==> src/rtl/sram_arb_pkg.sv <==
// rtl/sram_arb_pkg.sv - shared state encoding and port index constants for sram_arb
package sram_arb_pkg;

   // IDLE: no read response outstanding; RESP: response valid, waiting for ready
   typedef enum logic {
      ST_IDLE = 1'b0,
      ST_RESP = 1'b1
   } state_t;

   // Port indices used for the round-robin pointer and response ownership
   localparam logic PORT_P0 = 1'b0;
   localparam logic PORT_P1 = 1'b1;

endpackage

==> src/rtl/sram_arb_if.sv <==
// rtl/sram_arb_if.sv - requester ports and sram-side bus bundled for sram_arb
interface sram_arb_if #(
   parameter int DEPTH = 1024
);
   localparam int LOGDEPTH = $clog2(DEPTH);

   // port 0 (fetch, read only)
   logic                p0_req;
   logic [LOGDEPTH-1:0] p0_addr;
   logic                p0_gnt;
   logic                p0_rsp_valid;
   logic [31:0]         p0_rsp_data;
   logic                p0_rsp_ready;

   // port 1 (data, read/write)
   logic                p1_req;
   logic                p1_we;
   logic [LOGDEPTH-1:0] p1_addr;
   logic [3:0]          p1_byte_en;
   logic [31:0]         p1_wdata;
   logic                p1_gnt;
   logic                p1_rsp_valid;
   logic [31:0]         p1_rsp_data;
   logic                p1_rsp_ready;

   // sram side
   logic                mem_read_req;
   logic [LOGDEPTH-1:0] mem_read_addr;
   logic [31:0]         mem_read_data;
   logic                mem_write_req;
   logic [LOGDEPTH-1:0] mem_write_addr;
   logic [3:0]          mem_write_byte_en;
   logic [31:0]         mem_write_data;

   // arbiter view
   modport slave (
      input  p0_req, p0_addr, p0_rsp_ready,
      output p0_gnt, p0_rsp_valid, p0_rsp_data,
      input  p1_req, p1_we, p1_addr, p1_byte_en, p1_wdata, p1_rsp_ready,
      output p1_gnt, p1_rsp_valid, p1_rsp_data,
      output mem_read_req, mem_read_addr,
      input  mem_read_data,
      output mem_write_req, mem_write_addr, mem_write_byte_en, mem_write_data
   );

   // requester and sram environment view
   modport master (
      output p0_req, p0_addr, p0_rsp_ready,
      input  p0_gnt, p0_rsp_valid, p0_rsp_data,
      output p1_req, p1_we, p1_addr, p1_byte_en, p1_wdata, p1_rsp_ready,
      input  p1_gnt, p1_rsp_valid, p1_rsp_data,
      input  mem_read_req, mem_read_addr,
      output mem_read_data,
      input  mem_write_req, mem_write_addr, mem_write_byte_en, mem_write_data
   );

endinterface

==> src/rtl/sram_arb_rr_arb2.sv <==
// rtl/sram_arb_rr_arb2.sv - two-way round-robin grant with last-winner pointer
module rr_arb2
   import sram_arb_pkg::*;
(
   input  logic       clk,
   input  logic       rst_n,
   input  logic       i_en,
   input  logic [1:0] i_req,
   output logic [1:0] o_gnt
);

   logic r_last;

   // Grant one requester when enabled; on a tie the port not granted last wins
   always_comb begin
      o_gnt = 2'b00;
      if (i_en) begin
         if (i_req[0] && i_req[1]) begin
            o_gnt = (r_last == PORT_P1) ? 2'b01 : 2'b10;
         end else begin
            o_gnt = i_req;
         end
      end
   end

   // Remember the most recent winner; reset makes p0 win the first tie
   always_ff @(posedge clk or negedge rst_n) begin
      if (!rst_n) begin
         r_last <= PORT_P1;
      end else if (o_gnt[0]) begin
         r_last <= PORT_P0;
      end else if (o_gnt[1]) begin
         r_last <= PORT_P1;
      end
   end

endmodule

==> src/rtl/sram_arb.sv <==
// rtl/sram_arb.sv - two-port round-robin arbiter in front of a single-port-pair sram
module sram_arb
   import sram_arb_pkg::*;
#(
   parameter int DEPTH = 1024
) (
   input  logic       clk,
   input  logic       reset_n,
   sram_arb_if.slave  bus
);

   localparam int LOGDEPTH = $clog2(DEPTH);

   state_t              r_state;
   logic                r_owner;
   logic                r_p0_vld;
   logic                r_p1_vld;

   logic                w_owner_ready;
   logic                w_slot;
   logic [1:0]          w_gnt;
   logic                w_p1_rd;
   logic                w_p1_wr;
   logic                w_rd;
   logic [LOGDEPTH-1:0] w_rd_addr;

   // The held response must be accepted before anyone else may use the sram
   assign w_owner_ready = (r_owner == PORT_P0) ? bus.p0_rsp_ready : bus.p1_rsp_ready;
   assign w_slot        = reset_n && ((r_state == ST_IDLE) || w_owner_ready);

   rr_arb2 u_rr (
      .clk   (clk),
      .rst_n (reset_n),
      .i_en  (w_slot),
      .i_req ({bus.p1_req, bus.p0_req}),
      .o_gnt (w_gnt)
   );

   assign bus.p0_gnt = w_gnt[0];
   assign bus.p1_gnt = w_gnt[1];

   assign w_p1_rd   = w_gnt[1] & ~bus.p1_we;
   assign w_p1_wr   = w_gnt[1] &  bus.p1_we;
   assign w_rd      = w_gnt[0] | w_p1_rd;
   assign w_rd_addr = w_p1_rd ? bus.p1_addr : bus.p0_addr;

   assign bus.mem_read_req      = w_rd;
   assign bus.mem_read_addr     = w_rd_addr;
   assign bus.mem_write_req     = w_p1_wr;
   assign bus.mem_write_addr    = bus.p1_addr;
   assign bus.mem_write_byte_en = bus.p1_byte_en;
   assign bus.mem_write_data    = bus.p1_wdata;

   // The sram holds its read data while no read is issued, so it can be forwarded directly
   assign bus.p0_rsp_valid = r_p0_vld;
   assign bus.p1_rsp_valid = r_p1_vld;
   assign bus.p0_rsp_data  = r_p0_vld ? bus.mem_read_data : 32'h0;
   assign bus.p1_rsp_data  = r_p1_vld ? bus.mem_read_data : 32'h0;

   // Response FSM: enter RESP after any granted read, leave once the owner accepts
   always_ff @(posedge clk or negedge reset_n) begin
      if (!reset_n) begin
         r_state  <= ST_IDLE;
         r_owner  <= PORT_P0;
         r_p0_vld <= 1'b0;
         r_p1_vld <= 1'b0;
      end else if (w_rd) begin
         r_state  <= ST_RESP;
         r_owner  <= w_p1_rd ? PORT_P1 : PORT_P0;
         r_p0_vld <= ~w_p1_rd;
         r_p1_vld <= w_p1_rd;
      end else if ((r_state == ST_RESP) && w_owner_ready) begin
         r_state  <= ST_IDLE;
         r_p0_vld <= 1'b0;
         r_p1_vld <= 1'b0;
      end
   end

endmodule
==> src/flat_wrapper.sv <==
// flat-port wrapper written by rule: the top's interface ports become plain ports
module sram_arb_flat import sram_arb_pkg::*;
#(
   parameter int DEPTH = 1024
)
  (clk, reset_n, bus_p0_req, bus_p0_addr, bus_p0_rsp_ready, bus_p0_gnt, bus_p0_rsp_valid, bus_p0_rsp_data, bus_p1_req, bus_p1_we, bus_p1_addr, bus_p1_byte_en, bus_p1_wdata, bus_p1_rsp_ready, bus_p1_gnt, bus_p1_rsp_valid, bus_p1_rsp_data, bus_mem_read_req, bus_mem_read_addr, bus_mem_read_data, bus_mem_write_req, bus_mem_write_addr, bus_mem_write_byte_en, bus_mem_write_data);
  sram_arb_if #(.DEPTH(DEPTH)) bus_i ();
  input  logic clk;
  input  logic reset_n;
  input wire logic [$bits(bus_i.p0_req)-1:0] bus_p0_req;
  input wire logic [$bits(bus_i.p0_addr)-1:0] bus_p0_addr;
  input wire logic [$bits(bus_i.p0_rsp_ready)-1:0] bus_p0_rsp_ready;
  output wire logic [$bits(bus_i.p0_gnt)-1:0] bus_p0_gnt;
  output wire logic [$bits(bus_i.p0_rsp_valid)-1:0] bus_p0_rsp_valid;
  output wire logic [$bits(bus_i.p0_rsp_data)-1:0] bus_p0_rsp_data;
  input wire logic [$bits(bus_i.p1_req)-1:0] bus_p1_req;
  input wire logic [$bits(bus_i.p1_we)-1:0] bus_p1_we;
  input wire logic [$bits(bus_i.p1_addr)-1:0] bus_p1_addr;
  input wire logic [$bits(bus_i.p1_byte_en)-1:0] bus_p1_byte_en;
  input wire logic [$bits(bus_i.p1_wdata)-1:0] bus_p1_wdata;
  input wire logic [$bits(bus_i.p1_rsp_ready)-1:0] bus_p1_rsp_ready;
  output wire logic [$bits(bus_i.p1_gnt)-1:0] bus_p1_gnt;
  output wire logic [$bits(bus_i.p1_rsp_valid)-1:0] bus_p1_rsp_valid;
  output wire logic [$bits(bus_i.p1_rsp_data)-1:0] bus_p1_rsp_data;
  output wire logic [$bits(bus_i.mem_read_req)-1:0] bus_mem_read_req;
  output wire logic [$bits(bus_i.mem_read_addr)-1:0] bus_mem_read_addr;
  input wire logic [$bits(bus_i.mem_read_data)-1:0] bus_mem_read_data;
  output wire logic [$bits(bus_i.mem_write_req)-1:0] bus_mem_write_req;
  output wire logic [$bits(bus_i.mem_write_addr)-1:0] bus_mem_write_addr;
  output wire logic [$bits(bus_i.mem_write_byte_en)-1:0] bus_mem_write_byte_en;
  output wire logic [$bits(bus_i.mem_write_data)-1:0] bus_mem_write_data;
  assign bus_i.p0_req = bus_p0_req;
  assign bus_i.p0_addr = bus_p0_addr;
  assign bus_i.p0_rsp_ready = bus_p0_rsp_ready;
  assign bus_p0_gnt = bus_i.p0_gnt;
  assign bus_p0_rsp_valid = bus_i.p0_rsp_valid;
  assign bus_p0_rsp_data = bus_i.p0_rsp_data;
  assign bus_i.p1_req = bus_p1_req;
  assign bus_i.p1_we = bus_p1_we;
  assign bus_i.p1_addr = bus_p1_addr;
  assign bus_i.p1_byte_en = bus_p1_byte_en;
  assign bus_i.p1_wdata = bus_p1_wdata;
  assign bus_i.p1_rsp_ready = bus_p1_rsp_ready;
  assign bus_p1_gnt = bus_i.p1_gnt;
  assign bus_p1_rsp_valid = bus_i.p1_rsp_valid;
  assign bus_p1_rsp_data = bus_i.p1_rsp_data;
  assign bus_mem_read_req = bus_i.mem_read_req;
  assign bus_mem_read_addr = bus_i.mem_read_addr;
  assign bus_i.mem_read_data = bus_mem_read_data;
  assign bus_mem_write_req = bus_i.mem_write_req;
  assign bus_mem_write_addr = bus_i.mem_write_addr;
  assign bus_mem_write_byte_en = bus_i.mem_write_byte_en;
  assign bus_mem_write_data = bus_i.mem_write_data;
  sram_arb #(.DEPTH(DEPTH)) u_core (.clk(clk), .reset_n(reset_n), .bus(bus_i));
endmodule
==> config.mk <==
export PLATFORM = asap7
export DESIGN_NAME = sram_arb_flat
export DESIGN_NICKNAME = d
export VERILOG_FILES = /design/src/rtl/sram_arb_pkg.sv /design/src/rtl/sram_arb_if.sv /design/src/rtl/sram_arb_rr_arb2.sv /design/src/rtl/sram_arb.sv /design/src/flat_wrapper.sv
export SDC_FILE = /design/constraint.sdc
export NUM_CORES = 1
export LEC_CHECK = 0
export BUFFER_PORTS_ARGS = -buffer_cell BUFx2_ASAP7_75t_R
export CORE_MARGIN = 1
export CORE_UTILIZATION = 27
export CORNER = TC
export DETAILED_ROUTE_END_ITERATION = 6
export GPL_TIMING_DRIVEN = 0
export PLACE_DENSITY = 0.8
export SLEW_MARGIN = 20
export SYNTH_ARGS = -nofsm -noshare
export SYNTH_HDL_FRONTEND = slang
export SYNTH_HIERARCHICAL = 1
export SYNTH_MINIMUM_KEEP_SIZE = 0
export SYNTH_SLANG_ARGS = --single-unit
==> constraint.sdc <==
# times in ps, capacitances in fF
create_clock -name clk -period 260 [get_ports clk]
set_input_delay 13 -clock clk [delete_from_list [all_inputs] [get_ports clk]]
set_output_delay 13 -clock clk [all_outputs]
set_load 0.5 [all_outputs]
==> asap7_excerpts/config.mk <==
# Excerpt of asap7/config.mk
# The design's config.mk overrides what is set with ?=.
export DONT_USE_CELLS          = *x1p*_ASAP7* *xp*_ASAP7*
export DONT_USE_CELLS          += SDF* ICG*
export MIN_ROUTING_LAYER       ?= M2
export MIN_CLK_ROUTING_LAYER   ?= M4
export MAX_ROUTING_LAYER       ?= M7
==> asap7_excerpts/tech.lef <==
# Excerpt of asap7/lef/asap7_tech_1x_201209.lef
LAYER M2
  TYPE ROUTING ;
  DIRECTION HORIZONTAL ;
  WIDTH 0.018 ;
  PITCH 0.045 0.036 ;
END M2
LAYER M3
  TYPE ROUTING ;
  DIRECTION VERTICAL ;
  PITCH 0.036 ;
  WIDTH 0.018 ;
END M3
LAYER M4
  TYPE ROUTING ;
  DIRECTION HORIZONTAL ;
  PITCH 0.048 ;
  WIDTH 0.024 ;
END M4
LAYER M5
  TYPE ROUTING ;
  DIRECTION VERTICAL ;
  PITCH 0.048 ;
  WIDTH 0.024 ;
END M5
LAYER M6
  TYPE ROUTING ;
  DIRECTION HORIZONTAL ;
  PITCH 0.064 ;
  WIDTH 0.032 ;
END M6
LAYER M7
  TYPE ROUTING ;
  DIRECTION VERTICAL ;
  PITCH 0.064 ;
  WIDTH 0.032 ;
  TYPE ROUTING ;
  DIRECTION VERTICAL ;
END M7
# Excerpt of asap7/lef/asap7sc7p5t_28_R_1x_220121a.lef
SITE asap7sc7p5t
  CLASS CORE ;
  SIZE 0.054 BY 0.270 ;
END asap7sc7p5t
==> asap7_excerpts/setRC.tcl <==
# Excerpt of asap7/setRC.tcl
# Resistance in kohm and capacitance in fF, per um of wire. Final timing uses extracted values instead.
set_layer_rc -layer M2 -resistance 4.62311E-02 -capacitance 1.84542E-01
set_layer_rc -layer M3 -resistance 3.63251E-02 -capacitance 1.53955E-01
set_layer_rc -layer M4 -resistance 2.03083E-02 -capacitance 1.89434E-01
set_layer_rc -layer M5 -resistance 1.93005E-02 -capacitance 1.71593E-01
set_layer_rc -layer M6 -resistance 1.18619E-02 -capacitance 1.76146E-01
set_layer_rc -layer M7 -resistance 1.25311E-02 -capacitance 1.47030E-01
set_wire_rc -signal -resistance 3.23151E-02 -capacitance 1.73323E-01
set_wire_rc -clock -resistance 5.13971E-02 -capacitance 1.44549E-01
==> asap7_excerpts/cells.lib <==
/* An excerpt, not the whole library; the values are those that the flow read. It holds, for a
   selection of cell families, the type with the most total area after synthesis (run 1). Some cells
   of the worst setup path after layout (run 1) are included. Some of that path's arcs have their
   delay table, in full. Of an arc's conditions, only those that set its delay on the path are kept.
   The other tables are samples, cut to their first index points. All files have the units and
   conditions of the first. Everything else is left out. */
/* asap7/lib/NLDM/asap7sc7p5t_AO_RVT_TT_nldm_211120.lib.gz */
library (asap7sc7p5t_AO_RVT_TT_nldm_211120) {
  delay_model : table_lookup;
  capacitive_load_unit (1,ff);
  leakage_power_unit : "1pW";
  time_unit : "1ps";
  voltage_unit : "1V";
  nom_temperature : 25;
  nom_voltage : 0.7;
  operating_conditions (PVT_0P7V_25C) {
    process : 1;
    temperature : 25;
    voltage : 0.7;
  }
  cell (AO21x2_ASAP7_75t_R) {
    area : 0.10206;
    leakage_power () {
      value : 173.034;
    }
    pin (Y) {
      direction : output;
      function : "(A1 * A2) + (B)";
    }
    pin (A1) {
      direction : input;
      capacitance : 0.556339;
    }
    pin (A2) {
      direction : input;
      capacitance : 0.5718;
    }
    pin (B) {
      direction : input;
      capacitance : 0.572446;
    }
  }
}
/* asap7/lib/NLDM/asap7sc7p5t_INVBUF_RVT_TT_nldm_220122.lib.gz */
library (asap7sc7p5t_INVBUF_RVT_TT_nldm_211120) {
  power_lut_template (power_template_7x7_x1) {
    variable_1 : input_transition_time;
    variable_2 : total_output_net_capacitance;
  }
  cell (BUFx2_ASAP7_75t_R) {
    area : 0.0729;
    leakage_power () {
      value : 136.426;
    }
    pin (Y) {
      direction : output;
      function : "A";
      internal_power () {
        related_pin : "A";
        rise_power (power_template_7x7_x1) {
          index_1 ("5, 10");
          index_2 ("1.44, 2.88");
          values ( \
            "0.173793, 0.182104", \
            "0.170148, 0.177769" \
          );
        }
      }
    }
    pin (A) {
      direction : input;
      capacitance : 0.534279;
    }
  }
  cell (INVx1_ASAP7_75t_R) {
    area : 0.04374;
    leakage_power () {
      value : 51.1588;
    }
    pin (Y) {
      direction : output;
      function : "!A";
    }
    pin (A) {
      direction : input;
      capacitance : 0.619928;
    }
  }
}
/* asap7/lib/NLDM/asap7sc7p5t_OA_RVT_TT_nldm_211120.lib.gz */
library (asap7sc7p5t_OA_RVT_TT_nldm_211120) {
  lu_table_template (delay_template_7x7_x1) {
    variable_1 : input_net_transition;
    variable_2 : total_output_net_capacitance;
  }
  cell (OA211x2_ASAP7_75t_R) {
    area : 0.11664;
    pin (Y) {
      direction : output;
      function : "(A1 * B * C) + (A2 * B * C)";
      timing () {
        related_pin : "C";
        timing_sense : positive_unate;
        timing_type : combinational;
        when : "(A1 * A2 * B)";
        cell_fall (delay_template_7x7_x1) {
          index_1 ("5, 10, 20, 40, 80, 160, 320");
          index_2 ("1.44, 2.88, 5.76, 11.52, 23.04, 46.08, 92.16");
          values ( \
            "37.0058, 41.0607, 47.5157, 58.1901, 77.7215, 115.512, 190.652", \
            "38.6479, 42.7264, 49.1665, 59.8445, 79.4002, 117.215, 192.336", \
            "42.104, 46.1781, 52.5883, 63.3702, 82.926, 120.724, 195.861", \
            "49.774, 53.8421, 60.2916, 71.0875, 90.6308, 128.458, 203.58", \
            "64.0913, 68.2256, 74.6866, 85.4773, 104.973, 142.811, 217.838", \
            "86.499, 91.0953, 98.195, 109.334, 129.061, 166.855, 241.953", \
            "118.42, 123.889, 131.769, 143.737, 163.894, 201.632, 276.585" \
          );
        }
      }
    }
    pin (A1) {
      direction : input;
      capacitance : 0.488092;
    }
    pin (A2) {
      direction : input;
      capacitance : 0.516908;
    }
    pin (B) {
      direction : input;
      capacitance : 0.393812;
    }
    pin (C) {
      direction : input;
      capacitance : 0.404454;
    }
  }
}
/* asap7/lib/NLDM/asap7sc7p5t_SEQ_RVT_TT_nldm_220123.lib */
library (asap7sc7p5t_SEQ_RVT_TT_nldm_220123) {
  lu_table_template (delay_template_7x7) {
    variable_1 : input_net_transition;
    variable_2 : total_output_net_capacitance;
  }
  cell (DFFASRHQNx1_ASAP7_75t_R) {
    area : 0.37908;
    leakage_power () {
      value : 288.555;
    }
    pin (QN) {
      direction : output;
      function : "IQN";
      timing () {
        related_pin : "CLK";
        timing_sense : non_unate;
        timing_type : rising_edge;
        cell_fall (delay_template_7x7) {
          index_1 ("5, 10, 20, 40, 80, 160, 320");
          index_2 ("0.72, 1.44, 2.88, 5.76, 11.52, 23.04, 46.08");
          values ( \
            "52.3163, 58.133, 67.2161, 80.6453, 102.26, 141.037, 216.121", \
            "54.0278, 59.8579, 68.9454, 82.3745, 103.994, 142.767, 217.848", \
            "57.3852, 63.2169, 72.3062, 85.7377, 107.359, 146.133, 221.215", \
            "63.0432, 68.8819, 77.9739, 91.4094, 113.046, 151.79, 226.828", \
            "71.2421, 77.1001, 86.1947, 99.6339, 121.274, 160.028, 235.072", \
            "82.509, 88.3227, 97.4044, 110.844, 132.466, 171.227, 246.26", \
            "97.6352, 103.419, 112.47, 125.896, 147.549, 186.348, 261.403" \
          );
        }
      }
    }
    pin (CLK) {
      direction : input;
      capacitance : 0.462899;
    }
    pin (D) {
      direction : input;
      capacitance : 0.561679;
    }
    pin (RESETN) {
      direction : input;
      capacitance : 0.73979;
    }
    pin (SETN) {
      direction : input;
      capacitance : 1.07945;
    }
    ff (IQN,IQNN) {
      clear : "!SETN";
      clocked_on : "CLK";
      next_state : "!D";
      preset : "!RESETN";
    }
  }
}
/* asap7/lib/NLDM/asap7sc7p5t_SIMPLE_RVT_TT_nldm_211120.lib.gz */
library (asap7sc7p5t_SIMPLE_RVT_TT_nldm_211120) {
  lu_table_template (delay_template_7x7_x1) {
    variable_1 : input_net_transition;
    variable_2 : total_output_net_capacitance;
  }
  power_lut_template (power_template_7x7_x1) {
    variable_1 : input_transition_time;
    variable_2 : total_output_net_capacitance;
  }
  cell (AND2x2_ASAP7_75t_R) {
    area : 0.08748;
    leakage_power () {
      value : 149.786;
    }
    pin (Y) {
      direction : output;
      function : "(A * B)";
      internal_power () {
        related_pin : "B";
        rise_power (power_template_7x7_x1) {
          index_1 ("5, 10");
          index_2 ("1.44, 2.88");
          values ( \
            "0.175097, 0.183024", \
            "0.171715, 0.179555" \
          );
        }
      }
    }
    pin (A) {
      direction : input;
      capacitance : 0.483326;
    }
    pin (B) {
      direction : input;
      capacitance : 0.526322;
    }
  }
  cell (NAND2x1_ASAP7_75t_R) {
    area : 0.08748;
    pin (Y) {
      direction : output;
      function : "(!A) + (!B)";
      timing () {
        related_pin : "B";
        timing_sense : negative_unate;
        timing_type : combinational;
        cell_rise (delay_template_7x7_x1) {
          index_1 ("5, 10, 20, 40, 80, 160, 320");
          index_2 ("0.72, 1.44, 2.88, 5.76, 11.52, 23.04, 46.08");
          values ( \
            "8.419, 11.4826, 17.3441, 28.825, 51.5979, 97.0323, 187.847", \
            "10.162, 13.1686, 19.0423, 30.5922, 53.3917, 98.8044, 189.635", \
            "13.3084, 16.7799, 22.6515, 34.1504, 57.0868, 102.469, 193.251", \
            "17.7759, 22.5123, 29.8862, 41.8162, 64.6018, 110.272, 200.694", \
            "24.1527, 30.6965, 40.686, 55.8825, 79.3889, 124.63, 215.237", \
            "33.4962, 42.2914, 56.0224, 77.1194, 108.249, 155.287, 246.146", \
            "47.5216, 58.9688, 78.0247, 106.629, 149.89, 212.137, 307.112" \
          );
        }
      }
    }
    pin (A) {
      direction : input;
      capacitance : 0.990183;
    }
    pin (B) {
      direction : input;
      capacitance : 0.990331;
    }
  }
}
Cells and area after synthesis (run 1), for the excerpt's cell types --
Cells by type:
- AND2x2 | number 65, area of all instances 5.686 um2
- BUFx2 | number 50, area of all instances 3.645 um2
- DFFASRHQNx1 | number 5, area of all instances 1.895 um2
- AO21x2 | number 11, area of all instances 1.123 um2
- INVx1 | number 7, area of all instances 0.306 um2
- NAND2x1 | number 3, area of all instances 0.262 um2
- OA211x2 | number 1, area of all instances 0.117 um2
- types not in the excerpt (15) | number 31, area of all instances 3.222 um2
- all cells | number 173, area of all instances 16.257 um2

Slew, load and delay along the final worst setup path (run 1) --
With extracted wires. A load is pins plus wire; the timer also models wire resistance, so a delay can differ from the table's value at that load.
Launch: kind flip-flop to output port, launch clock arrival 37.3 ps
Arcs:
- DFFASRHQNx1 | timing arc CLK -> QN, edge in and out rise -> fall, wire delay to the input 0.0 ps, input slew 15.7 ps, load 2.60 fF, arc delay 68.9 ps, output arrival 106.2 ps
- NAND2x1 | timing arc B -> Y, edge in and out fall -> rise, wire delay to the input 0.3 ps, input slew 36.8 ps, load 0.63 fF, arc delay 16.5 ps, output arrival 123.0 ps
- OA21x2 | timing arc B -> Y, edge in and out rise -> rise, wire delay to the input 0.0 ps, input slew 17.0 ps, load 1.81 fF, arc delay 25.5 ps, output arrival 148.5 ps
- AOI21x1 | timing arc A1 -> Y, edge in and out rise -> fall, wire delay to the input 0.1 ps, input slew 14.3 ps, load 1.38 fF, arc delay 12.8 ps, output arrival 161.5 ps
- OA211x2 | timing arc C -> Y, edge in and out fall -> fall, wire delay to the input 0.1 ps, input slew 16.0 ps, load 5.90 fF, arc delay 51.1 ps, output arrival 212.7 ps
- BUFx12f | timing arc A -> Y, edge in and out fall -> fall, wire delay to the input 0.9 ps, input slew 31.2 ps, load 7.51 fF, arc delay 25.5 ps, output arrival 239.1 ps
- AND3x1 | timing arc A -> Y, edge in and out fall -> fall, wire delay to the input 0.7 ps, input slew 10.7 ps, load 0.83 fF, arc delay 16.3 ps, output arrival 256.0 ps
- AO21x2 | timing arc B -> Y, edge in and out fall -> fall, wire delay to the input 0.1 ps, input slew 9.0 ps, load 0.65 fF, arc delay 24.5 ps, output arrival 280.6 ps
- BUFx3 | timing arc A -> Y, edge in and out fall -> fall, wire delay to the input 0.0 ps, input slew 8.6 ps, load 0.74 fF, arc delay 16.8 ps, output arrival 297.4 ps
At the end point: arrival time 297.5 ps, data required time 247.0 ps, slack -50.5 ps

==> out/qor.txt, run 1 <==
ratio of total power to cell area: 12900 mW/mm²
Reg2Reg Depth: 7
library cell with the largest summed area after synthesis: AND2x2
1st-iter DRT viols: 24
TritonCTS clock tree: built
class of the most critical hold timing path: in -> async
Overall Global Routing Usage: 0.0869
Post-Layout Inst Area: 33.3 µm²
NumNets Final: 469
maximum number of pins on one net before global-route repair: 11
area used by sequential logic in the layout: 1.90 µm²
multi-input combinational cell area: 9.70 µm²
fraction of registers with async set or reset after synthesis: 1.00
commonest cells in the synthesized netlist: AND2x2, BUFx2, AND3x1, AO21x2, INVx1
most numerous cell in the Yosys netlist: AND2x2
RSZ-0062 raised after global routing: true
aggregate global routing overflow: 0
share of the clock period used by the worst path: 1.19
proportion of power drawn by flip-flops and latches: 0.111
diodes inserted: 0
clock edge transition at the registers on the reported setup and hold paths: 16 ps
Max Clock Freq: 3220 MHz
max_cap viols: 0
fin. max-slew vios: 0
cell count after placement: 416
sequential element share of the synthesized area: 0.117
Synth Instances: 173
highest net fanout along the worst path: 10
final hold violation count: 0
initial core utilization: 0.278
result of the run: finished with violations
Crit Path Category: reg -> out
violated checks: setup timing
post-DP HPWL: 643 µm
drt total wl: 719 µm
arrival time of data at the critical path endpoint: 297 ps
final estimated routing congestion in global placement: 0.569
number of detailed-route iterations in the first pass: 2
floorplan die area: 95.2 µm²
number of sinks on the clock net: 5
Row Count: 28
top cells by area, synth: AND2x2, BUFx2, DFFASRHQNx1, AO21x2, AND3x1
Logic pwr share: 0.798
worst slack after detailed placement: -28.2 ps
count of boundary I/O pins: 221
leak pwr: 34.3 nW
Std-Cell Core Area: 58.4 µm²
worst slew pin tran: 48.4 ps
layout cell share with drive strength beyond 1: 0.903
IR Drop Worst-Case VDD: 0.00252 V
Ys Warns: 34
fillcell total: 344
area share of the leading cell type in the synthesized netlist: 0.350
number of clock buffers inserted by TritonCTS: 3
vias per inst: 5.19
Setup Skew: 2.99 ps
mean instance size in the synthesized netlist: 0.0940 µm²
switch share: 0.333
die span in x: 9.76 µm
count of buffers inserted at the top-level ports: 184
flops & latches, synth: 5
clock group share of total power: 0.091
NetSw: 0.000143 W
number of cells in the finished layout apart from fillers: 429
type of element capturing the critical path: output port
wire length of the first global-routing pass: 1080 µm
buffer type at the clock tree root: BUFx2
Synth Flop Type: DFFASRHQNx1
# setup viols final: 14
Post-DRT Antenna Nets: 0
category of the worst setup path launch point: flop
Post-Route Hold Slack: 1.74 ps
instance area at placement: 31.5 µm²
clock latency at the later pin of the worst-skew pair: 37 ps
count of cell types in the netlist: 22
critical path data required time: 247 ps
Post-Synthesis Cell Area: 16.3 µm²
synthesis-to-layout area growth: 105%
internal power consumption: 0.000286 W
final critical-path setup slack: -50.5 ps
mean routed wirelength per cell: 1.68 µm
maximum buffer depth of the clock tree: 2
final period demand of the worst path: 310 ps
CTS H-Tree Depth: 1
die height: 9.76 µm
DRC violations left: 0
overall via count from detail_route: 2227
Slew Limit Headroom: 0.849
number of global-route vias before repair: 2265
[final cells by class]
| cell class | instances | share of cell area |
|---|---|---|
| inverters | 8 | 0.0118 |
| multi-input cells | 103 | 0.291 |
| clock buffers | 4 | 0.0127 |
| plain buffers | 55 | 0.135 |
| tie cells | 5 | 0.00656 |
| repair buffers | 193 | 0.437 |
| well taps | 56 | 0.0490 |
| flip-flops and latches | 5 | 0.0569 |
[worst paths after layout]
kind | slack, ps | to | from
setup / recovery | -50 | bus_mem_read_addr[6] | u_core/r_owner
hold / removal | 2 | u_core/r_owner | reset_n
setup reg to reg | -7 | u_core/bus.p0_rsp_valid | u_core/r_owner
hold reg to reg | 73 | u_core/bus.p1_rsp_valid | u_core/bus.p1_rsp_valid
max in group asynchronous | 228 | u_core/u_rr/r_last | reset_n
min in group clk | 9 | u_core/bus.p1_rsp_valid | bus_p1_we
[critical path: stages (launching register included)]
cell and delay, ps:
DFFASRHQNx1 69, NAND2x1 17, OA21x2 25, AOI21x1 13
OA211x2 51, BUFx12f 26, AND3x1 16, AO21x2 24
BUFx3 17
[repair_timing]
item,in CTS,in global routing
cloned,0,1
gates resized for setup,13,9
pin swaps,12,5
hold endpoints to repair,5,0
endpoints found under the setup margin,15,16
setup buffers,5,1
hold buffers,2,0
[flip-flops by register name, summed over array words and instances (netlist names)]
| register | flops |
|---|---|
| u_core/r_owner | 1 |
| u_core/bus.p1_rsp_valid | 1 |
| u_core/r_state | 1 |
| u_core/u_rr/r_last | 1 |
| u_core/bus.p0_rsp_valid | 1 |
[per-layer routing]
metal	global-route usage	vias to the layer above	share of wire	wire length [µm]
M4	0.0510	155	0.11	80
M3	0.156	234	0.43	309
M5	0.0708	0	0.14	102
M6	0	0	0	0
M2	0.153	952	0.32	227
M1	-	886	-	-
M7	0	-	0	0
[power by group through the flow]
stage                     clock [W]  combinational [W]  sequential, W
after global routing      0.0000405           0.000360      0.0000485
final                     0.0000389           0.000342      0.0000476
after floorplan                   0           0.000183      0.0000473
after global placement            0           0.000322      0.0000483
after detailed placement          0           0.000324      0.0000485
after CTS                 0.0000390           0.000339      0.0000475
[metrics by stage]
stage                     power (W)  setup TNS (ps)   util
after floorplan            0.000230               0      -
final                      0.000429            -584  0.571
after global placement     0.000371            -254  0.539
after global routing       0.000449            -665  0.571
after detailed placement   0.000373            -268  0.539
after CTS                  0.000426            -542  0.562
[cells in the final DEF, fill, tap and decap left out, types with 2 or more instances in the layout]
cell type,Yosys,final
BUFx2,50,228
AND2x2,65,64
BUFx3,2,16
AND3x1,11,11
AO21x2,11,11
INVx1,7,7
BUFx6f,1,5
DFFASRHQNx1,5,5
TIEHIx1,2,5
BUFx12f,1,2
AO21x1,2,2
NAND2x1,3,2
OA21x2,2,2
AOI21x1,2,2
OR2x2,2,2
[cell families (layout without fill, tap and decap cells)]
group	after synthesis	count (layout)	synth area share
AO/OA/AOI/OAI	21	21	0.141
AND/OR/NAND/NOR	82	82	0.442
other	2	5	0.00538
buffers and inverters	63	260	0.295
flip-flops	5	5	0.117
Note: power is estimated with default switching activity, not from simulation.
==> run 2, diff against run 1 <==
--- a/config.mk
+++ b/config.mk
@@ -12,6 +12,7 @@
 export DETAILED_ROUTE_END_ITERATION = 6
 export GPL_TIMING_DRIVEN = 0
 export PLACE_DENSITY = 0.8
+export SKIP_LAST_GASP = 1
 export SLEW_MARGIN = 20
 export SYNTH_ARGS = -nofsm -noshare
 export SYNTH_HDL_FRONTEND = slang
==> run 2 against run 1 <==
Compared with the run above:
- the flow still finishes with violations (setup timing)
- global-route usage about the same
- register-to-register slack improved by 2 ps
- power down 1.7%
- wire length fell by 1.9%
- combinational power decreased by 2%
- setup slack better by 1.4 ps
- flip-flop and latch count did not move
- first-iteration DRC count grew 50%
- cell count unchanged
- critical path type unchanged
- largest cell class unchanged
==> out/qor.txt, run 2 (synthesis results as in run 1) <==
die height: 9.76 µm
leak pwr: 33.3 nW
post-DP HPWL: 643 µm
1st-iter DRT viols: 36
worst slew pin tran: 47.2 ps
type of element capturing the critical path: output port
highest net fanout along the worst path: 10
Post-DRT Antenna Nets: 0
vias per inst: 5.19
arrival time of data at the critical path endpoint: 296 ps
share of the clock period used by the worst path: 1.19
Row Count: 28
number of detailed-route iterations in the first pass: 2
Overall Global Routing Usage: 0.0867
Crit Path Category: reg -> out
final critical-path setup slack: -49.1 ps
number of clock buffers inserted by TritonCTS: 3
largest stage delay on the critical path: 68 ps
category of the worst setup path launch point: flop
instance area at placement: 31.5 µm²
fillcell total: 344
Cell Chain, Critical Path: NAND2x1 -> OA21x2 -> AOI21x1 -> OA211x2 -> BUFx12f -> AND3x1 -> AO21x2 -> BUFx2
final total power: 0.000421 W
wire length of the first global-routing pass: 1080 µm
CP top delay family: compound AO/OA/AOI/OAI gates
number of global-route vias before repair: 2271
overall via count from detail_route: 2227
TritonCTS clock tree: built
clock edge transition at the registers on the reported setup and hold paths: 15 ps
clock latency at the later pin of the worst-skew pair: 37 ps
RSZ-0062 raised after global routing: true
DRC violations left: 0
# setup viols final: 15
buffer type at the clock tree root: BUFx2
drt total wl: 705 µm
maximum number of pins on one net before global-route repair: 11
CTS H-Tree Depth: 1
count of boundary I/O pins: 221
most common library cell in the layout ignoring fill and taps: BUFx2
result of the run: finished with violations
Reg2Reg Depth: 7
max_cap viols: 0
floorplan die area: 95.2 µm²
number of sinks on the clock net: 5
maximum buffer depth of the clock tree: 2
ratio of total power to cell area: 12800 mW/mm²
Std-Cell Core Area: 58.4 µm²
violated checks: setup timing
class of the most critical hold timing path: in -> async
Worst path depth: 8
fin. max-slew vios: 0
IR Drop Worst-Case VDD: 0.00247 V
Slew Limit Headroom: 0.853
mean routed wirelength per cell: 1.64 µm
Post-Layout Inst Area: 32.8 µm²
die span in x: 9.76 µm
count of buffers inserted at the top-level ports: 184
worst path buffer plus inverter count: 2
critical path data required time: 247 ps
final period demand of the worst path: 309 ps
top library cells by usage in the layout, fill and taps aside: BUFx2, AND2x2, AND3x1, AO21x2, BUFx3
final estimated routing congestion in global placement: 0.569
NumNets Final: 469
diodes inserted: 0
initial core utilization: 0.278
Setup Skew: 2.73 ps
Max Clock Freq: 3240 MHz
layout cell share with drive strength beyond 1: 0.903
cell with the largest stage delay on the worst path: DFFASRHQNx1
aggregate global routing overflow: 0
final hold violation count: 0
setup TNS: -565 ps
synthesis-to-layout area growth: 102%
run 2: per-layer routing:
layer	routed length, µm	vias up	share of wire	global-route usage
M5	102	0	0.14	0.0708
M3	299	227	0.42	0.155
M2	224	959	0.32	0.153
M6	0	0	0	0
M1	-	886	-	-
M7	0	-	0	0
M4	78	155	0.11	0.0506
run 2: report_power, final:
| group | switching (W) | internal (W) |
|---|---|---|
| sequential | 0.00000943 | 0.0000380 |
| combinational | 0.000120 | 0.000215 |
| clock | 0.0000109 | 0.0000278 |
| total | 0.000140 | 0.000281 |
run 2: cell type report:
class,instances,area [µm²],area share
Timing Repair Buffer,193,14.3,0.434
Multi-Input combinational cell,103,9.54,0.290
Buffer,55,4.49,0.137
Sequential cell,5,1.90,0.0577
Tap cell,56,1.63,0.0497
Clock buffer,4,0.423,0.0129
Inverter,8,0.394,0.0120
Tie cell,5,0.219,0.00666
run 2: tightest hold or removal path: cells and delay by family:
| family | cells | cell delay [ps] |
|---|---|---|
| buf+inv | 3 | 55 |
run 2: final timing paths:
| check | startpoint | slack [ps] | endpoint |
|---|---|---|---|
| setup / recovery | u_core/r_owner | -49 | bus_mem_read_addr[6] |
| hold / removal | reset_n | 2 | u_core/r_owner |
| setup reg to reg | u_core/r_owner | -5 | u_core/bus.p0_rsp_valid |
| hold reg to reg | u_core/bus.p1_rsp_valid | 73 | u_core/bus.p1_rsp_valid |
| max in group asynchronous | reset_n | 228 | u_core/u_rr/r_last |
| min in group clk | bus_p1_we | 9 | u_core/bus.p1_rsp_valid |
run 2: what timing repair did:
action                                  in CTS  in global routing
setup buffers                                5                  1
cloned                                       0                  1
hold buffers                                 2                  0
resized for setup                            1                  5
endpoints found under the hold margin        5                  0
pin swaps                                    4                  4
endpoints found under the setup margin      15                 16
run 2: stage by stage:
step | worst slack (ps) | hold slack, ps | instances | utilization
floorplan | 2.53 | -13.7 | 176 | -
global placement | -27.1 | 11.1 | 416 | 0.539
detailed placement | -28.2 | 11.6 | 416 | 0.539
CTS | -49.5 | 1.44 | 427 | 0.557
global route | -57.4 | 1.09 | 429 | 0.563
finish | -49.1 | 1.83 | 429 | 0.563
